### src/rtl/ring_pkg.sv
// Shared types and helpers for the ring-counter receive path.
// Index helpers work on 32-bit values so they serve any ring width up to 32.
package ring_pkg;

    typedef enum logic [1:0] {
        UNLOCKED = 2'd0,
        ACQUIRE  = 2'd1,
        LOCKED   = 2'd2
    } ring_state_e;

    function automatic int unsigned next_pos(input int unsigned pos, input int unsigned width);
        return (pos == width - 1) ? 0 : pos + 1;
    endfunction

    // Lowest set bit wins; the caller decides separately whether the word is one-hot.
    function automatic int unsigned onehot_to_idx(input logic [31:0] vec);
        int unsigned pos;
        pos = 0;
        for (int i = 31; i >= 0; i--) begin
            if (vec[i]) pos = i;
        end
        return pos;
    endfunction

endpackage

### src/rtl/onehot_decode.sv
// Combinational one-hot check and position decode of a ring word.
// Kept free of state so other ring-style decoders can reuse it.
module onehot_decode
    import ring_pkg::*;
#(
    parameter int WIDTH = 4,
    parameter int IW    = $clog2(WIDTH)
) (
    input  logic [WIDTH-1:0] ring_in,
    output logic             legal,
    output logic [IW-1:0]    idx
);

    assign legal = ($countones(ring_in) == 1);
    assign idx   = IW'(onehot_to_idx(32'(ring_in)));

endmodule

### src/rtl/ring_decoder_monitor.sv
// Ring-counter receive monitor: decodes position, tracks +1 stepping,
// and reports lock, wrap and step errors with a saturating error count.
//
//  state    | meaning
//  UNLOCKED | no reference position held
//  ACQUIRE  | one legal reference held, waiting for a +1 step
//  LOCKED   | stepping correctly; any deviation is an error
module ring_decoder_monitor
    import ring_pkg::*;
#(
    parameter int WIDTH = 4,
    parameter int ERR_W = 8,
    parameter int IW    = $clog2(WIDTH)
) (
    input  logic             clk,
    input  logic             reset,
    input  logic [WIDTH-1:0] ring_in,
    input  logic             ring_vld,
    output logic [IW-1:0]    idx,
    output logic             idx_vld,
    output logic             legal,
    output logic             locked,
    output logic             wrap,
    output logic             step_err,
    output logic [ERR_W-1:0] err_cnt
);

    ring_state_e      state_q, state_d;
    logic [IW-1:0]    prev_idx_q, prev_idx_d;
    logic [IW-1:0]    idx_q, idx_d;
    logic             idx_vld_q, idx_vld_d;
    logic             legal_q, legal_d;
    logic             wrap_q, wrap_d;
    logic             step_err_q, step_err_d;
    logic [ERR_W-1:0] err_cnt_q, err_cnt_d;

    logic             dec_legal;
    logic [IW-1:0]    dec_idx;
    logic [IW-1:0]    exp_idx;
    logic             step_ok;

    onehot_decode #(
        .WIDTH (WIDTH),
        .IW    (IW)
    ) u_decode (
        .ring_in (ring_in),
        .legal   (dec_legal),
        .idx     (dec_idx)
    );

    assign exp_idx = IW'(next_pos(32'(prev_idx_q), WIDTH));
    assign step_ok = dec_legal && (dec_idx == exp_idx);

    always_comb begin
        state_d    = state_q;
        prev_idx_d = prev_idx_q;
        idx_d      = idx_q;
        idx_vld_d  = 1'b0;
        legal_d    = legal_q;
        wrap_d     = 1'b0;
        step_err_d = 1'b0;
        err_cnt_d  = err_cnt_q;

        if (ring_vld) begin
            legal_d = dec_legal;
            // Every legal sample becomes the new reference, whatever the state does.
            if (dec_legal) begin
                idx_d      = dec_idx;
                idx_vld_d  = 1'b1;
                prev_idx_d = dec_idx;
            end

            unique case (state_q)
                UNLOCKED: begin
                    if (dec_legal) state_d = ACQUIRE;
                end
                ACQUIRE: begin
                    if (step_ok)         state_d = LOCKED;
                    else if (!dec_legal) state_d = UNLOCKED;
                end
                LOCKED: begin
                    if (step_ok) begin
                        wrap_d = (prev_idx_q == IW'(WIDTH - 1)) && (dec_idx == '0);
                    end else begin
                        state_d    = UNLOCKED;
                        step_err_d = 1'b1;
                        if (err_cnt_q != '1) err_cnt_d = err_cnt_q + 1'b1;
                    end
                end
                default: state_d = UNLOCKED;
            endcase
        end
    end

    always_ff @(posedge clk) begin
        if (reset) begin
            state_q    <= UNLOCKED;
            prev_idx_q <= '0;
            idx_q      <= '0;
            idx_vld_q  <= 1'b0;
            legal_q    <= 1'b0;
            wrap_q     <= 1'b0;
            step_err_q <= 1'b0;
            err_cnt_q  <= '0;
        end else begin
            state_q    <= state_d;
            prev_idx_q <= prev_idx_d;
            idx_q      <= idx_d;
            idx_vld_q  <= idx_vld_d;
            legal_q    <= legal_d;
            wrap_q     <= wrap_d;
            step_err_q <= step_err_d;
            err_cnt_q  <= err_cnt_d;
        end
    end

    assign idx      = idx_q;
    assign idx_vld  = idx_vld_q;
    assign legal    = legal_q;
    assign locked   = (state_q == LOCKED);
    assign wrap     = wrap_q;
    assign step_err = step_err_q;
    assign err_cnt  = err_cnt_q;

endmodule

### config.mk
export PLATFORM = asap7
export DESIGN_NAME = ring_decoder_monitor
export DESIGN_NICKNAME = d
export VERILOG_FILES = /design/src/rtl/ring_pkg.sv /design/src/rtl/onehot_decode.sv /design/src/rtl/ring_decoder_monitor.sv
export SDC_FILE = /design/constraint.sdc
export NUM_CORES = 1
export LEC_CHECK = 0
export ABC_AREA = 1
export BUFFER_PORTS_ARGS = -buffer_cell BUFx2_ASAP7_75t_R
export CAP_MARGIN = 20
export CORE_ASPECT_RATIO = 0.8
export CORE_UTILIZATION = 31
export CORNER = BC
export CTS_CLUSTER_DIAMETER = 8
export DETAILED_ROUTE_END_ITERATION = 8
export HOLD_SLACK_MARGIN = 8.0
export PLACE_DENSITY = 0.57
export SYNTH_ARGS = -nofsm -noshare
export SYNTH_HDL_FRONTEND = slang
export SYNTH_SLANG_ARGS = --single-unit
export TNS_END_PERCENT = 10
### constraint.sdc
# times in ps, capacitances in fF
create_clock -name clk -period 510 [get_ports clk]
set_clock_uncertainty 10 [all_clocks]
set_input_delay 51 -clock clk [delete_from_list [all_inputs] [get_ports clk]]
set_output_delay 51 -clock clk [all_outputs]
set_load 1 [all_outputs]
### Yosys cells after proc, flatten, opt, wreduce, memory -nomap -nowiden

Index checks and enable logic that the tools add are counted.

| word-level totals | value |
|---|---|
| input port bits | 7 |
| flip-flop bits (word level) | 16 |
| word-level logic and storage cells | 46 |

| cells by class | value |
|---|---|
| bitwise operators | 3 |
| reductions and logical operators | 10 |
| add/subtract/negate cells | 5 |
| mux-type cells | 12 |
| equal/unequal tests | 9 |

Operator list:

| cell | number |
|---|---|
| $add 32x32->32 | 1 |
| $eq 32x2->1 const B | 1 |
| $mux 2 | 9 |
| $add 8x1->8 const B | 1 |
| $ne 8x8->1 const B | 1 |
| $reduce_and 4->1 | 2 |
| $pmux 2 s3 | 1 |
| $add 1x1->2 | 2 |
| $eq 2x2->1 const B | 2 |
| $logic_not 2->1 | 2 |
| $ne 2x2->1 const B | 2 |
| $reduce_or 4->1 | 1 |
| $ne 3x3->1 const B | 1 |
| $not 1->1 | 3 |
| $reduce_or 3->1 | 1 |
| $add 2x1->2 const B | 1 |
| $eq 2x1->1 const B | 1 |
| $eq 2x2->1 | 1 |
| $logic_and 1x1->1 | 2 |
| $mux 1 | 2 |
| $reduce_and 2->1 | 1 |
| $reduce_or 2->1 | 1 |

### Logic depth before layout (Yosys ltp)

Gate-level depths: netlist of the first run.

| logic depth | value |
|---|---|
| depth after elaboration | 8 |
| depth in mapped cells | 9 |
| mapped depth without buffers | 9 |

### Hierarchy

Synthesis of the first run repeated with hierarchy kept, for this count alone.

| unflattened totals | value |
|---|---|
| cells, all modules | 131 |
| area total of the unflattened synthesis | 16.417 um2 |

Modules (own cells, without submodules):

| module | cells an instance | instances | area each (um2) |
|---|---|---|---|
| ring_decoder_monitor | 120 | 1 | 15.309 |
| onehot_decode | 11 | 1 | 1.108 |

### Least setup slack after synthesis of the first run

No wires, ideal clock.

| path | value |
|---|---|
| path kind | reg2reg |
| from | register err_cnt_q[0] (netlist: err_cnt[0]) |
| to | register err_cnt_q[0] (netlist: err_cnt[0]) |
| stages on the path, launching flop included | 10 |
| clock period less this slack | 201.9 ps |
| setup slack | 308.1 ps |
| arrival time | 180.3 ps |
| buffers on the path | 0 |
| library setup time | 11.6 ps |
| path through | DFFHQNx1 -> NOR2x2 -> NAND3x2 -> NOR2x2 -> NAND2x2 -> NOR2x2 -> NAND2x2 -> INVx8 -> OAI21x1 -> AOI21x1 |

| on the way | value |
|---|---|
| word-level cells in the longest chain between the ends | 2 |
| elaborated cells between the ends (all ways) | 3 |
| classes of those cells | 1 x add/sub; 1 x eq/ne; 1 x reduce/logical |

RTL lines:

| item | line | RTL |
|---|---|---|
| start: declaration | ring_decoder_monitor.sv:35 | `logic [ERR_W-1:0] err_cnt_q, err_cnt_d;` |
| start signal: assignment | ring_decoder_monitor.sv:113 | `err_cnt_q <= err_cnt_d;` |
| branches (longest 2 deep; another with $add 8x1->8) | n/a |  |

Parallel ways; which one is timed is not known.
A chain may end at the register's enable or synchronous reset.

### Worst setup path after layout of the first run

| path | value |
|---|---|
| from | register err_cnt_q[0] (netlist: err_cnt[0]) |
| to | register err_cnt_q[2] (netlist: err_cnt[2]) |

The elaborated chain is that of the path after synthesis.

==> impl_table.tex, run 1 <==
\begin{tabular}{lr}
\hline
Metric & Value \\
\hline
\multicolumn{2}{l}{\textbf{Synth}} \\
\quad Sequential fraction of the synthesis area & 0.2888 \\
\quad Post-synthesis share of cell area spent on xor and xnor gates & 0.09928 \\
\quad Number of storage elements in the synthesis netlist & 16 \\
\quad Synth area leader & DFFHQNx1 \\
\quad Dominant cells by area after synthesis & DFFHQNx1 29\%, AOI21x1 10\%, NAND3x1 7.9\% \\
\quad Synth Cell Area & 16.16 µm² \\
\quad Net count after synthesis & 132 \\
\quad Post-synthesis average cell area & 0.1292 µm² \\
\quad Synth warnings & 1 \\
\quad Cells after Synth & 125 \\
\quad Post-synthesis compound-gate area fraction & 0.2076 \\
\quad Dominant combinational cell family by area after synthesis & simple AND/OR/NAND/NOR gates \\
\quad Post-synthesis share of cell area spent on and, or, nand and nor gates & 0.2888 \\
\quad Synth unique cells & 25 \\
\quad Share of the synthesized area in the top cell type & 0.2888 \\
\quad Adder and majority cell fraction of the synthesized area & 0 \\
\multicolumn{2}{l}{\textbf{Cells and area}} \\
\quad Final Core Density & 0.3845 \\
\quad Proportion of layout cells with a drive suffix above 1 & 0.3333 \\
\quad Final-stage net count & 155 \\
\quad Synthesis-to-finish area growth & 18.14\% \\
\quad Antenna cell count & 0 \\
\multicolumn{2}{l}{\textbf{Timing}} \\
\quad Number of failing hold endpoints at the final stage & 0 \\
\quad Max transition margin & 0.7568 \\
\quad RSZ-0062 raised after global routing & false \\
\quad Period utilisation layout & 0.4090 \\
\quad Transition time at the pin with the least slew margin & 77.82 ps \\
\quad Shortest clock period the worst path allows after layout & 208.6 ps \\
\quad Peak Freq & 4794 MHz \\
\quad Pins Over Slew Limit & 0 \\
\quad Setup Total Neg Slack & 0 ps \\
\quad Number of setup violations in the final report & 0 \\
\multicolumn{2}{l}{\textbf{Route}} \\
\quad Average wire per cell in the routed design & 1.326 µm \\
\quad Routed via count divided by cell count & 5.311 \\
\quad DRC errors left & 0 \\
\quad Post-detailed-route count of antenna-violating nets & 0 \\
\quad First-pass iteration count of the detailed router & 3 \\
\quad Post-Route WL & 256 µm \\
\quad Total via count in the routed design & 1025 \\
\quad Initial drt markers & 10 \\
\multicolumn{2}{l}{\textbf{Pwr}} \\
\quad Leakage power total & 0.01141 µW \\
\quad Pwr/cell area & 4959 nW/µm² \\
\quad Net switching power of the design & 26.52 µW \\
\quad VDD IR max & 1.556 mV \\
\quad Internal power & 68.12 µW \\
\quad Clock power share & 0.304 \\
\quad Switching Share & 0.2802 \\
\quad Combinational power share & 0.174 \\
\quad Post-layout power & 94.65 µW \\
\quad Portion of total power attributed to sequential cells & 0.522 \\
\multicolumn{2}{l}{\textbf{Min path}} \\
\quad Hold\_sp & err\_cnt[7]\$\_SDFFE\_PP0P\_ \\
\quad Min-Delay Path Class & reg2reg \\
\quad Instance count along the most critical hold path & 1 \\
\quad Worst Hold Path EP & err\_cnt[7]\$\_SDFFE\_PP0P\_ \\
\multicolumn{2}{l}{\textbf{Critical path}} \\
\quad Type of element launching the critical path & register \\
\quad Endpoint of the most critical register-to-register path & err\_cnt[2]\$\_SDFFE\_PP0P\_ \\
\quad Setup slack on the worst flop-to-flop path & 301 ps \\
\quad Crit Path Category & reg2reg \\
\quad Sort of element at the end of the critical path & register \\
\quad Worst reg2reg path depth & 9 \\
\quad Worst Path Arrival & 232 ps \\
\quad Critical path fanouts, max & 8 \\
\quad Worst R2R Start & err\_cnt[0]\$\_SDFFE\_PP0P\_ \\
\quad Data required, critical path & 534 ps \\
\multicolumn{2}{l}{\textbf{GRT}} \\
\quad Layer carrying the most global-route usage & M2 \\
\quad Global-route usage over all layers & 0.04160 \\
\quad Remaining global-route overflow & 0 \\
\quad Grt M4 use & 0.02283 \\
\quad First-pass GRT wire length & 450 µm \\
\quad Global-route track usage on M2 & 0.08705 \\
\quad Pin count of the biggest net entering global routing & 15 \\
\quad Fraction of M3 tracks used by global routing & 0.08074 \\
\quad Number of global-route vias before repair & 1071 \\
\multicolumn{2}{l}{\textbf{Placement}} \\
\quad GP Congestion & 0.4955 \\
\quad Hpwl dp & 214.9 µm \\
\quad Number of input and output port buffers inserted & 21 \\
\multicolumn{2}{l}{\textbf{Clocking}} \\
\quad Deepest clock path buffer count & 2 \\
\quad Number of clock sinks & 16 \\
\quad Reg clk slew, reported paths & 22 ps \\
\quad Post-CTS Resized & 0 \\
\quad Post-CTS Setup Repair Bufs & 0 \\
\quad Num CTS Buffers & 3 \\
\quad Clock insertion delay at the later pin of the skew report & 32 ps \\
\quad Clock root cell & BUFx2 \\
\quad CTS hold repair buffers & 0 \\
\quad CTS H-Tree Depth & 1 \\
\quad Clock tree from TritonCTS & done \\
\multicolumn{2}{l}{\textbf{Die}} \\
\quad I/O pins & 22 \\
\quad Die span in y & 8.456 µm \\
\quad Standard-cell rows & 23 \\
\quad Area enclosed by the die boundary & 85.15 µm² \\
\quad Effective utilization at floorplan & 0.3255 \\
\quad Die outline width & 10.07 µm \\
\quad Core ar. & 49.63 µm² \\
\multicolumn{2}{l}{\textbf{Outcome}} \\
\quad Status & finished clean \\
\multicolumn{2}{l}{\textbf{Run}} \\
\quad Maxcap violations & 0 \\
\hline
\end{tabular}
==> state kept, by name, indices dropped and copies added, names as in the netlist <==
name / count
idx_vld: 1
step_err: 1
legal: 1
err_cnt: 8
state_q: 2
wrap: 1
idx: 2
==> worst max-delay path, stage by stage, from the launching register on <==
cell and delay (ps):
DFFHQNx1 55, NOR2x2 21, NAND3x2 16, NOR2x2 12, NAND2x2 13, NOR2x2 11, NAND2x2 29, INVx8 13
OAI21x1 13, AOI21x1 10
==> cell type report <==
class                           count  area (µm²)
Tap cell                           46       1.341
Multi-Input combinational cell     79       9.623
Fill cell                         256       30.55
Inverter                           27       1.589
Sequential cell                    16       4.666
Timing Repair Buffer               21       1.531
Clock buffer                        4      0.3353
==> worst max path at each step <==
stage,from,end,slack (ps),cells after the start
global route,err_cnt[0]$_SDFFE_PP0P_,err_cnt[0]$_SDFFE_PP0P_,291,9
global placement,ring_in[0],err_cnt[5]$_SDFFE_PP0P_,283,8
finish,err_cnt[0]$_SDFFE_PP0P_,err_cnt[2]$_SDFFE_PP0P_,301,9
detailed placement,ring_in[0],err_cnt[5]$_SDFFE_PP0P_,281,8
floorplan,err_cnt[0]$_SDFFE_PP0P_,err_cnt[0]$_SDFFE_PP0P_,308,9
CTS,err_cnt[0]$_SDFFE_PP0P_,err_cnt[0]$_SDFFE_PP0P_,301,9
==> cell usage after synthesis, drive strengths merged <==
library cell  instances
INV                  27
DFFHQN               16
AOI21                14
NOR2                 12
OAI21                11
NAND3                 9
NAND2                 8
XOR2                  7
AND3                  5
AO21                  5
BUF                   3
XNOR2                 3
AND2                  2
AND5                  1
NOR3                  1
OR4                   1
==> placed cells by master, fill, tap and decap left out, drive strengths merged <==
cell / count
DFFHQN: 16
XNOR2: 3
NAND2: 8
XOR2: 7
NOR2: 12
AND3: 5
NOR3: 1
NAND3: 9
AND2: 2
OR4: 1
AND5: 1
AO21: 5
OAI21: 11
INV: 27
BUF: 25
AOI21: 14
==> logic make-up (layout without fill, tap and decap cells) <==
group,count (synthesis),after routing
and+or+nand+nor,39,39
AOI/OAI and AO/OA,30,30
xor gates and xnor gates,10,10
buffers and inverters,30,52
DFF,16,16
==> power by group through the flow <==
stage / combinational (µW) / clock, µW / sequential, µW
3_3_place_gp: 16.4 / 0 / 51.3
5_1_grt: 17.4 / 30.8 / 49.5
2_1_floorplan: 13.2 / 0 / 51.3
3_5_place_dp: 16.7 / 0 / 51.3
6_report: 16.5 / 28.8 / 49.4
4_1_cts: 16.7 / 29.4 / 49.4
==> metal layers <==
metal / part of all wire / up-vias / routed length (µm)
M7: 0 / - / 0
M6: 0 / 0 / 0
M5: 0.043 / 0 / 11
M4: 0.086 / 12 / 22
M3: 0.47 / 36 / 120
M2: 0.39 / 540 / 101
M1: - / 437 / -
==> stage by stage <==
step / worst slack, ps / hold WS [ps] / cells / instance area [µm²]
after global placement: 283.2 / 26.40 / 189 / 18.75
final: 301.4 / 26.69 / 193 / 19.09
after detailed placement: 281.1 / 26.51 / 189 / 18.75
after global routing: 291.4 / 28.53 / 193 / 19.09
after CTS: 301.3 / 27.11 / 193 / 19.09
after floorplan: 308.1 / 25.35 / 125 / 16.15
Power figures use the tool's default switching activity.
==> run 2, diff against run 1 <==
--- a/config.mk
+++ b/config.mk
@@ -5,7 +5,7 @@
 export SDC_FILE = /design/constraint.sdc
 export NUM_CORES = 1
 export LEC_CHECK = 0
-export ABC_AREA = 1
+export ABC_AREA = 0
 export BUFFER_PORTS_ARGS = -buffer_cell BUFx2_ASAP7_75t_R
 export CAP_MARGIN = 20
 export CORE_ASPECT_RATIO = 0.8
@@ -14,7 +14,7 @@
 export CTS_CLUSTER_DIAMETER = 8
 export DETAILED_ROUTE_END_ITERATION = 8
 export HOLD_SLACK_MARGIN = 8.0
-export PLACE_DENSITY = 0.57
+export PLACE_DENSITY = 0.59
 export SYNTH_ARGS = -nofsm -noshare
 export SYNTH_HDL_FRONTEND = slang
 export SYNTH_SLANG_ARGS = --single-unit
==> constraint.sdc (replaced) <==
# times in ps, capacitances in fF
create_clock -name clk -period 180 [get_ports clk]
set_clock_uncertainty 10 [all_clocks]
set_input_delay 18 -clock clk [delete_from_list [all_inputs] [get_ports clk]]
set_output_delay 18 -clock clk [all_outputs]
set_load 1 [all_outputs]
==> run 2 against run 1 <==
Flip-flop and latch count stayed put. Global-route usage is 0.87 points higher. First-iteration DRC count is 50% higher. Clock power grew to 2.8 times the previous value. Combinational power grew to 3.2 times the previous value. The flow now finishes with violations (setup timing). Register-to-register slack worse by 310 ps. Critical path type unchanged. Maximum frequency is 8.3% higher. Routed wire length is 19% higher. Critical path depth is 3 lower. Synthesized cell count is 2.4% lower. Non-clock buffer count is 31 higher.
==> impl_table.tex, run 2 <==
\begin{tabular}{lr}
\hline
Metric & Value \\
\hline
\multicolumn{2}{l}{\textbf{Route}} \\
\quad Post-detailed-route count of antenna-violating nets & 0 (unchanged) \\
\quad M4 wirelength from detailed routing & 35 µm (was 22 µm) \\
\quad DR top layer & M5 (unchanged) \\
\quad Wire length on M2 & 128 µm (was 101 µm) \\
\quad DRC errors left & 0 (unchanged) \\
\quad Total via count in the routed design & 1264 (was 1025) \\
\quad M3 Routed Length & 134 µm (was 120 µm) \\
\quad First-pass iteration count of the detailed router & 2 (was 3) \\
\quad Average wire per cell in the routed design & 1.425 µm (was 1.326 µm) \\
\quad Post-Route WL & 305 µm (was 256 µm) \\
\quad Routed via count divided by cell count & 5.907 (was 5.311) \\
\quad Initial drt markers & 15 (was 10) \\
\multicolumn{2}{l}{\textbf{Timing}} \\
\quad Peak Freq & 5190 MHz (was 4794 MHz) \\
\quad RSZ-0062 raised after global routing & true (was false) \\
\quad Setup Total Neg Slack & -60.43 ps (was 0 ps) \\
\quad Number of setup violations in the final report & 8 (was 0) \\
\quad Number of failing hold endpoints at the final stage & 0 (unchanged) \\
\quad Max transition margin & 0.8048 (was 0.7568) \\
\quad Period utilisation layout & 1.070 (was 0.4090) \\
\quad Shortest clock period the worst path allows after layout & 192.7 ps (was 208.6 ps) \\
\quad Transition time at the pin with the least slew margin & 62.47 ps (was 77.82 ps) \\
\quad Pins Over Slew Limit & 0 (unchanged) \\
\quad Minimum setup slack in the final design & -12.67 ps (was 301.4 ps) \\
\multicolumn{2}{l}{\textbf{Pwr}} \\
\quad Pwr/cell area & 14050 nW/µm² (was 4959 nW/µm²) \\
\quad Leakage power total & 0.01352 µW (was 0.01141 µW) \\
\quad VDD IR max & 3.396 mV (was 1.556 mV) \\
\multicolumn{2}{l}{\textbf{Synth}} \\
\quad Net count after synthesis & 129 (was 132) \\
\quad Synth area leader & DFFHQNx1 (unchanged) \\
\quad Dominant cells by area after synthesis & DFFHQNx1 33\%, INVx1 7.5\%, AND3x1 6.3\% (was DFFHQNx1 29\%, AOI21x1 10\%, NAND3x1 7.9\%) \\
\quad Most instantiated library cell after synthesis & INVx1 (unchanged) \\
\quad Synth warnings & 1 (unchanged) \\
\quad Number of storage elements in the synthesis netlist & 16 (unchanged) \\
\quad Most instantiated flip-flop cell in the synthesis netlist & DFFHQNx1 (unchanged) \\
\quad Share of the synthesized area in the top cell type & 0.3347 (was 0.2888) \\
\quad Most instantiated cells after synthesis & 24 x INVx1, 16 x DFFHQNx1, 10 x AND3x1, 10 x AO21x1, 8 x OR3x1 (was 22 x INVx1, 16 x DFFHQNx1, 14 x AOI21x1) \\
\quad Synth unique cells & 26 (was 25) \\
\quad Post-synthesis average cell area & 0.1142 µm² (was 0.1292 µm²) \\
\quad Cells after Synth & 122 (was 125) \\
\quad Synth Cell Area & 13.94 µm² (was 16.16 µm²) \\
\quad Ys async rst share & 0 (unchanged) \\
\quad Sequential fraction of the synthesis area & 0.3347 (was 0.2888) \\
\multicolumn{2}{l}{\textbf{Cells and area}} \\
\quad Antenna cell count & 0 (unchanged) \\
\quad Highest-count cells in the layout ignoring fill and taps & 27 x BUFx2, 26 x BUFx3, 23 x INVx1 (was 24 x BUFx2, 22 x INVx1, 16 x DFFHQNx1) \\
\quad Max FFs per register & 8 (unchanged) \\
\quad Most frequent standard cell in the layout excluding fill and tap cells & BUFx2 (unchanged) \\
\quad Proportion of layout cells with a drive suffix above 1 & 0.4244 (was 0.3333) \\
\quad Final Core Density & 0.4569 (was 0.3845) \\
\quad Final-stage net count & 180 (was 155) \\
\quad Synthesis-to-finish area growth & 38.50\% (was 18.14\%) \\
\multicolumn{2}{l}{\textbf{Critical path}} \\
\quad Worst-path cell with the longest stage delay & DFFHQNx1 (unchanged) \\
\quad Crit Path Category & reg2reg (unchanged) \\
\quad CP Cell Sequence & OR4x1, OR3x1, OR3x2, AND5x1, NAND2x1, AND3x2 (was NOR2x2, NAND3x2, NOR2x2, NAND2x2, NOR2x2, NAND2x2, INVx8, OAI21x1, AOI21x1) \\
\quad Worst Path Arrival & 208 ps (was 232 ps) \\
\quad Sort of element at the end of the critical path & register (unchanged) \\
\quad Critical path fanouts, max & 5 (was 8) \\
\quad Max stage delay on crit path & 42 ps (was 55 ps) \\
\quad Type of element launching the critical path & register (unchanged) \\
\quad Data required, critical path & 196 ps (was 534 ps) \\
\multicolumn{2}{l}{\textbf{Clocking}} \\
\quad Deepest clock path buffer count & 2 (unchanged) \\
\quad CTS H-Tree Depth & 1 (unchanged) \\
\quad Reg clk slew, reported paths & 22 ps (about the same) \\
\quad Clock insertion delay at the later pin of the skew report & 33 ps (was 32 ps) \\
\quad Num CTS Buffers & 3 (unchanged) \\
\quad Number of clock sinks & 16 (unchanged) \\
\quad Clock tree from TritonCTS & done (unchanged) \\
\quad Clock root cell & BUFx2 (unchanged) \\
\multicolumn{2}{l}{\textbf{Min path}} \\
\quad Min-Delay Path Class & in2reg (was reg2reg) \\
\multicolumn{2}{l}{\textbf{Run}} \\
\quad Maxcap violations & 0 (unchanged) \\
\multicolumn{2}{l}{\textbf{GRT}} \\
\quad Global-route usage over all layers & 0.05030 (was 0.04160) \\
\quad Number of global-route vias before repair & 1166 (was 1071) \\
\quad First-pass GRT wire length & 500 µm (was 450 µm) \\
\quad Pin count of the biggest net entering global routing & 13 (was 15) \\
\quad Remaining global-route overflow & 0 (unchanged) \\
\multicolumn{2}{l}{\textbf{Placement}} \\
\quad Hpwl dp & 245 µm (was 214.9 µm) \\
\quad GP Congestion & 0.5035 (was 0.4955) \\
\quad Number of input and output port buffers inserted & 21 (unchanged) \\
\multicolumn{2}{l}{\textbf{Die}} \\
\quad Core ar. & 42.25 µm² (was 49.63 µm²) \\
\quad Die span in y & 7.997 µm (was 8.456 µm) \\
\quad I/O pins & 22 (unchanged) \\
\quad Die outline width & 9.496 µm (was 10.07 µm) \\
\quad Standard-cell rows & 21 (was 23) \\
\quad Area enclosed by the die boundary & 75.94 µm² (was 85.15 µm²) \\
\quad Effective utilization at floorplan & 0.3299 (was 0.3255) \\
\multicolumn{2}{l}{\textbf{Outcome}} \\
\quad Status & finished with violations (was finished clean) \\
\quad Violated checks & setup timing \\
\hline
\end{tabular}
[run 2: cell count changes after synthesis, sizes merged, moves of 4 or more]
cell / change
XOR2: -6
OR5: +4
AO21: +5
OAI21: -10
NOR2: -9
AND3: +7
NAND3: -9
AND4: +5
AOI21: -13
OA21: +5
OR3: +8
AOI211: +4
[run 2: worst max-delay path: cells and delay by family, from the launching register on]
kind / cells / cell delay (ps)
flip-flops: 1 / 42
AND/OR/NAND/NOR: 6 / 133
[run 2: per-stage QoR]
stage	worst slack [ps]	cells	instance area (µm²)	hold WS, ps	total power, µW
global route	-18.31	214	19.30	10.54	277.1
global placement	-17.23	207	18.72	23.33	193.8
finish	-12.67	214	19.30	9.669	271.2
CTS	-13.15	214	19.30	10.16	272.7
detailed placement	-17.28	207	18.72	23.56	194.2
floorplan	-18.55	122	13.94	3.265	173.9
[run 2: worst paths after layout]
kind                           start                      end  slack [ps]  cells after the start
min                            reset      idx[1]$_SDFFE_PP0P_          10                      4
max          err_cnt[0]$_SDFFE_PP0P_  err_cnt[2]$_SDFFE_PP0P_         -13                      6
min reg2reg       legal$_SDFFE_PP0P_       legal$_SDFFE_PP0P_          38                      2
max reg2reg  err_cnt[0]$_SDFFE_PP0P_  err_cnt[2]$_SDFFE_PP0P_         -13                      6
[run 2: cells by family (layout without fill, tap and decap cells)]
| group | count (synthesis) | count (layout) | share of synthesized area |
|---|---|---|---|
| simple gates | 50 | 50 | 0.3441 |
| buf+inv | 31 | 81 | 0.1182 |
| compound gates | 24 | 24 | 0.1914 |
| flops | 16 | 16 | 0.3347 |
| xor+xnor | 1 | 1 | 0.01151 |
[run 2: per-layer routing]
layer  GRT usage  vias to the layer above
M4       0.02553                       14
M7             0                        -
M2        0.1181                      644
M3       0.09328                       81
M1             -                      525
M5      0.009901                        0
M6             0                        0
[run 2: layout make-up]
cell class                 count  area (µm²)
fill                         228       22.95
multi-input combinational     75       7.640
sequential                    16       4.666
timing repair buffer          52       4.316
tap                           42       1.225
inverter                      25       1.123
clock buffer                   4      0.3353
[run 2: where the power goes]
group	switching, µW	total [µW]	internal, µW	leakage (µW)
Combinational	25.5	52.1	26.6	0.0107
Sequential	2.02	138	136	0.00263
Clock	44.7	80.6	35.9	0.000217
Total	72.2	271	199	0.0135
[run 2: what timing repair did]
item | in CTS | in global routing
pin swaps | 4 | 0
setup endpoints to repair | 9 | 10
setup buffers | 0 | 0
endpoints found under the hold margin | 5 | 0
resized for setup | 2 | 0
cloned | 0 | 0
hold buffers | 3 | 0
==> run 3, diff against run 2 <==
--- a/config.mk
+++ b/config.mk
@@ -7,8 +7,6 @@
 export LEC_CHECK = 0
 export ABC_AREA = 0
 export BUFFER_PORTS_ARGS = -buffer_cell BUFx2_ASAP7_75t_R
-export CAP_MARGIN = 20
-export CORE_ASPECT_RATIO = 0.8
 export CORE_UTILIZATION = 31
 export CORNER = BC
 export CTS_CLUSTER_DIAMETER = 8
==> constraint.sdc (replaced) <==
# times in ps, capacitances in fF
create_clock -name clk -period 180 [get_ports clk]
set_clock_uncertainty 10 [all_clocks]
set_input_delay 9 -clock clk [delete_from_list [all_inputs] [get_ports clk]]
set_output_delay 9 -clock clk [all_outputs]
set_load 1 [all_outputs]
==> run 3 against run 2 <==
The flow still finishes with violations (setup timing). Critical endpoint is now err_cnt[6]$_SDFFE_PP0P_. Via count increased by 0.87%. Maximum frequency increased by 0.31%. Worst setup slack improved by 0.59 ps. Flip-flop and latch count unchanged. Clock power decreased by 22%. Largest cell class unchanged. Final area increased by 0.98%. Global-route usage about the same.
==> impl_table.tex, run 3 (same netlist as run 2, synthesis figures left out) <==
\begin{tabular}{lr}
\hline
Metric & Value \\
\hline
\multicolumn{2}{l}{\textbf{Critical path}} \\
\quad CP Cell Sequence & BUFx3, OR3x1, OR3x1, BUFx3, AOI21x1, OR5x1, OA211x2 (was OR4x1, OR3x1, OR3x2, AND5x1, NAND2x1, AND3x2) \\
\quad Destination of the critical timing path & err\_cnt[6]\$\_SDFFE\_PP0P\_ (was err\_cnt[2]\$\_SDFFE\_PP0P\_) \\
\quad Worst reg2reg path depth & 7 (was 6) \\
\quad Worst Path Arrival & 207 ps (was 208 ps) \\
\quad Max stage delay on crit path & 43 ps (was 42 ps) \\
\quad Worst R2R Start & idx[0]\$\_SDFFE\_PP0P\_ (was err\_cnt[0]\$\_SDFFE\_PP0P\_) \\
\quad Endpoint of the most critical register-to-register path & err\_cnt[6]\$\_SDFFE\_PP0P\_ (was err\_cnt[2]\$\_SDFFE\_PP0P\_) \\
\quad Crit Path Category & reg2reg (unchanged) \\
\quad Type of element launching the critical path & register (unchanged) \\
\quad Setup slack on the worst flop-to-flop path & -12 ps (was -13 ps) \\
\quad Worst-path cell with the longest stage delay & DFFHQNx1 (unchanged) \\
\quad Data required, critical path & 195 ps (was 196 ps) \\
\quad Sort of element at the end of the critical path & register (unchanged) \\
\quad Launching element of the worst setup path & idx[0]\$\_SDFFE\_PP0P\_ (was err\_cnt[0]\$\_SDFFE\_PP0P\_) \\
\quad Critical path fanouts, max & 4 (was 5) \\
\multicolumn{2}{l}{\textbf{Pwr}} \\
\quad Pwr/cell area & 13040 nW/µm² (was 14050 nW/µm²) \\
\quad Leakage power total & 0.01358 µW (was 0.01352 µW) \\
\quad VDD IR max & 2.229 mV (was 3.396 mV) \\
\multicolumn{2}{l}{\textbf{Die}} \\
\quad Standard-cell rows & 24 (was 21) \\
\quad Core ar. & 43.04 µm² (was 42.25 µm²) \\
\quad I/O pins & 22 (unchanged) \\
\quad Area enclosed by the die boundary & 75.78 µm² (was 75.94 µm²) \\
\quad Die outline width & 8.705 µm (was 9.496 µm) \\
\quad Die span in y & 8.705 µm (was 7.997 µm) \\
\quad Effective utilization at floorplan & 0.3238 (was 0.3299) \\
\multicolumn{2}{l}{\textbf{Cells and area}} \\
\quad Highest-count cells in the layout ignoring fill and taps & 31 x BUFx2, 24 x BUFx3, 23 x INVx1 (was 27 x BUFx2, 26 x BUFx3, 23 x INVx1) \\
\quad Final Core Density & 0.4529 (was 0.4569) \\
\quad Most frequent standard cell in the layout excluding fill and tap cells & BUFx2 (unchanged) \\
\quad Final-stage net count & 182 (was 180) \\
\quad Proportion of layout cells with a drive suffix above 1 & 0.4335 (was 0.4244) \\
\quad Max FFs per register & 8 (unchanged) \\
\quad Antenna cell count & 0 (unchanged) \\
\quad Synthesis-to-finish area growth & 39.86\% (was 38.50\%) \\
\quad Final standard cell area without fillers & 19.49 µm² (was 19.30 µm²) \\
\multicolumn{2}{l}{\textbf{Clocking}} \\
\quad Clock insertion delay at the later pin of the skew report & 32 ps (was 33 ps) \\
\quad Num CTS Buffers & 3 (unchanged) \\
\quad Number of clock sinks & 16 (unchanged) \\
\quad Reg clk slew, reported paths & 19 ps (was 22 ps) \\
\quad Clock tree from TritonCTS & done (unchanged) \\
\quad CTS H-Tree Depth & 1 (unchanged) \\
\quad Deepest clock path buffer count & 2 (unchanged) \\
\quad Clock root cell & BUFx2 (unchanged) \\
\multicolumn{2}{l}{\textbf{Route}} \\
\quad Average wire per cell in the routed design & 1.380 µm (was 1.425 µm) \\
\quad Initial drt markers & 12 (was 15) \\
\quad Post-detailed-route count of antenna-violating nets & 0 (unchanged) \\
\quad First-pass iteration count of the detailed router & 2 (unchanged) \\
\quad DRC errors left & 0 (unchanged) \\
\quad Total via count in the routed design & 1275 (was 1264) \\
\quad Post-Route WL & 305 µm (unchanged) \\
\quad Routed via count divided by cell count & 5.769 (was 5.907) \\
\multicolumn{2}{l}{\textbf{GRT}} \\
\quad Global-route usage over all layers & 0.04989 (was 0.05030) \\
\quad Number of global-route vias before repair & 1245 (was 1166) \\
\quad First-pass GRT wire length & 506 µm (was 500 µm) \\
\quad Remaining global-route overflow & 0 (unchanged) \\
\quad Pin count of the biggest net entering global routing & 13 (unchanged) \\
\multicolumn{2}{l}{\textbf{Run}} \\
\quad Maxcap violations & 0 (unchanged) \\
\multicolumn{2}{l}{\textbf{Placement}} \\
\quad Number of input and output port buffers inserted & 21 (unchanged) \\
\quad Post-Place Cell Area & 18.55 µm² (was 18.72 µm²) \\
\quad GP Congestion & 0.4919 (was 0.5035) \\
\quad Hpwl dp & 247.1 µm (was 245 µm) \\
\quad Pre-CTS setup slack & -17.01 ps (was -17.28 ps) \\
\multicolumn{2}{l}{\textbf{Timing}} \\
\quad Max transition margin & 0.8120 (was 0.8048) \\
\quad Transition time at the pin with the least slew margin & 60.17 ps (was 62.47 ps) \\
\quad Pins Over Slew Limit & 0 (unchanged) \\
\quad Peak Freq & 5206 MHz (was 5190 MHz) \\
\quad Number of setup violations in the final report & 8 (unchanged) \\
\quad Minimum setup slack in the final design & -12.08 ps (was -12.67 ps) \\
\quad RSZ-0062 raised after global routing & true (unchanged) \\
\quad Number of failing hold endpoints at the final stage & 0 (unchanged) \\
\quad Period utilisation layout & 1.067 (was 1.070) \\
\quad Shortest clock period the worst path allows after layout & 192.1 ps (was 192.7 ps) \\
\multicolumn{2}{l}{\textbf{Min path}} \\
\quad Instance count along the most critical hold path & 4 (unchanged) \\
\quad Min-Delay Path Class & in2reg (unchanged) \\
\multicolumn{2}{l}{\textbf{Outcome}} \\
\quad Violated checks & setup timing (unchanged) \\
\quad Status & finished with violations (unchanged) \\
\hline
\end{tabular}
run 3: cell types whose count changed in the layout (fill, tap and decap cells not counted):
cell / delta
BUFx3: -2
BUFx2: +4
BUFx4f: -1
AO21x2: +1
AO21x1: -1
run 3: layout make-up:
| cell class | count | area (µm²) |
|---|---|---|
| Sequential cell | 16 | 4.666 |
| Timing Repair Buffer | 54 | 4.432 |
| Inverter | 25 | 1.123 |
| Clock buffer | 3 | 0.2187 |
| Tap cell | 48 | 1.400 |
| Multi-Input combinational cell | 75 | 7.655 |
| Fill cell | 241 | 23.55 |
run 3: worst min path at each step:
stage,from,endpoint,slack (ps)
floorplan,reset,err_cnt[0]$_SDFFE_PP0P_,-6
global placement,reset,idx[1]$_SDFFE_PP0P_,15
detailed placement,reset,err_cnt[5]$_SDFFE_PP0P_,15
CTS,ring_vld,idx_vld$_SDFF_PP0_,9
global route,ring_vld,idx_vld$_SDFF_PP0_,10
finish,ring_vld,idx_vld$_SDFF_PP0_,10
run 3: worst max-delay path, delay by kind of cell (launching register included):
| family | cells | cell delay, ps |
|---|---|---|
| buffers and inverters | 2 | 33 |
| AND/OR/NAND/NOR | 3 | 66 |
| AO/OA/AOI/OAI | 2 | 33 |
| flip-flops | 1 | 43 |
run 3: metrics by stage:
| stage | hold WS (ps) | power, µW | TNS [ps] | std cells |
|---|---|---|---|---|
| floorplan | -5.735 | 173.9 | -81.12 | 122 |
| global placement | 15.15 | 191.5 | -74.94 | 209 |
| detailed placement | 15.17 | 191.8 | -81.19 | 209 |
| CTS | 9.177 | 254.2 | -66.46 | 220 |
| global route | 10.32 | 259.8 | -132.5 | 221 |
| finish | 9.828 | 254.1 | -75.27 | 221 |
run 3: timing repair:
action	CTS	global route
setup buffers	2	0
hold endpoints to repair	7	0
hold buffers	6	0
gates cloned	0	1
endpoints found under the setup margin	8	10
resized for setup	2	1
pin swaps	2	2
run 3: per-layer routing:
layer	global-route usage	routed length, µm	vias up
M7	0	0	-
M6	0	0	0
M5	0.006787	4	0
M4	0.02215	29	8
M3	0.1053	152	88
M2	0.1052	118	651
M1	-	-	528
run 3: power breakdown:
part	internal [µW]	total [µW]	switching (µW)
sequential	137	138	1.76
combinational	27.3	53.2	25.9
clock	22.7	62.5	39.8
total	187	254	67.5
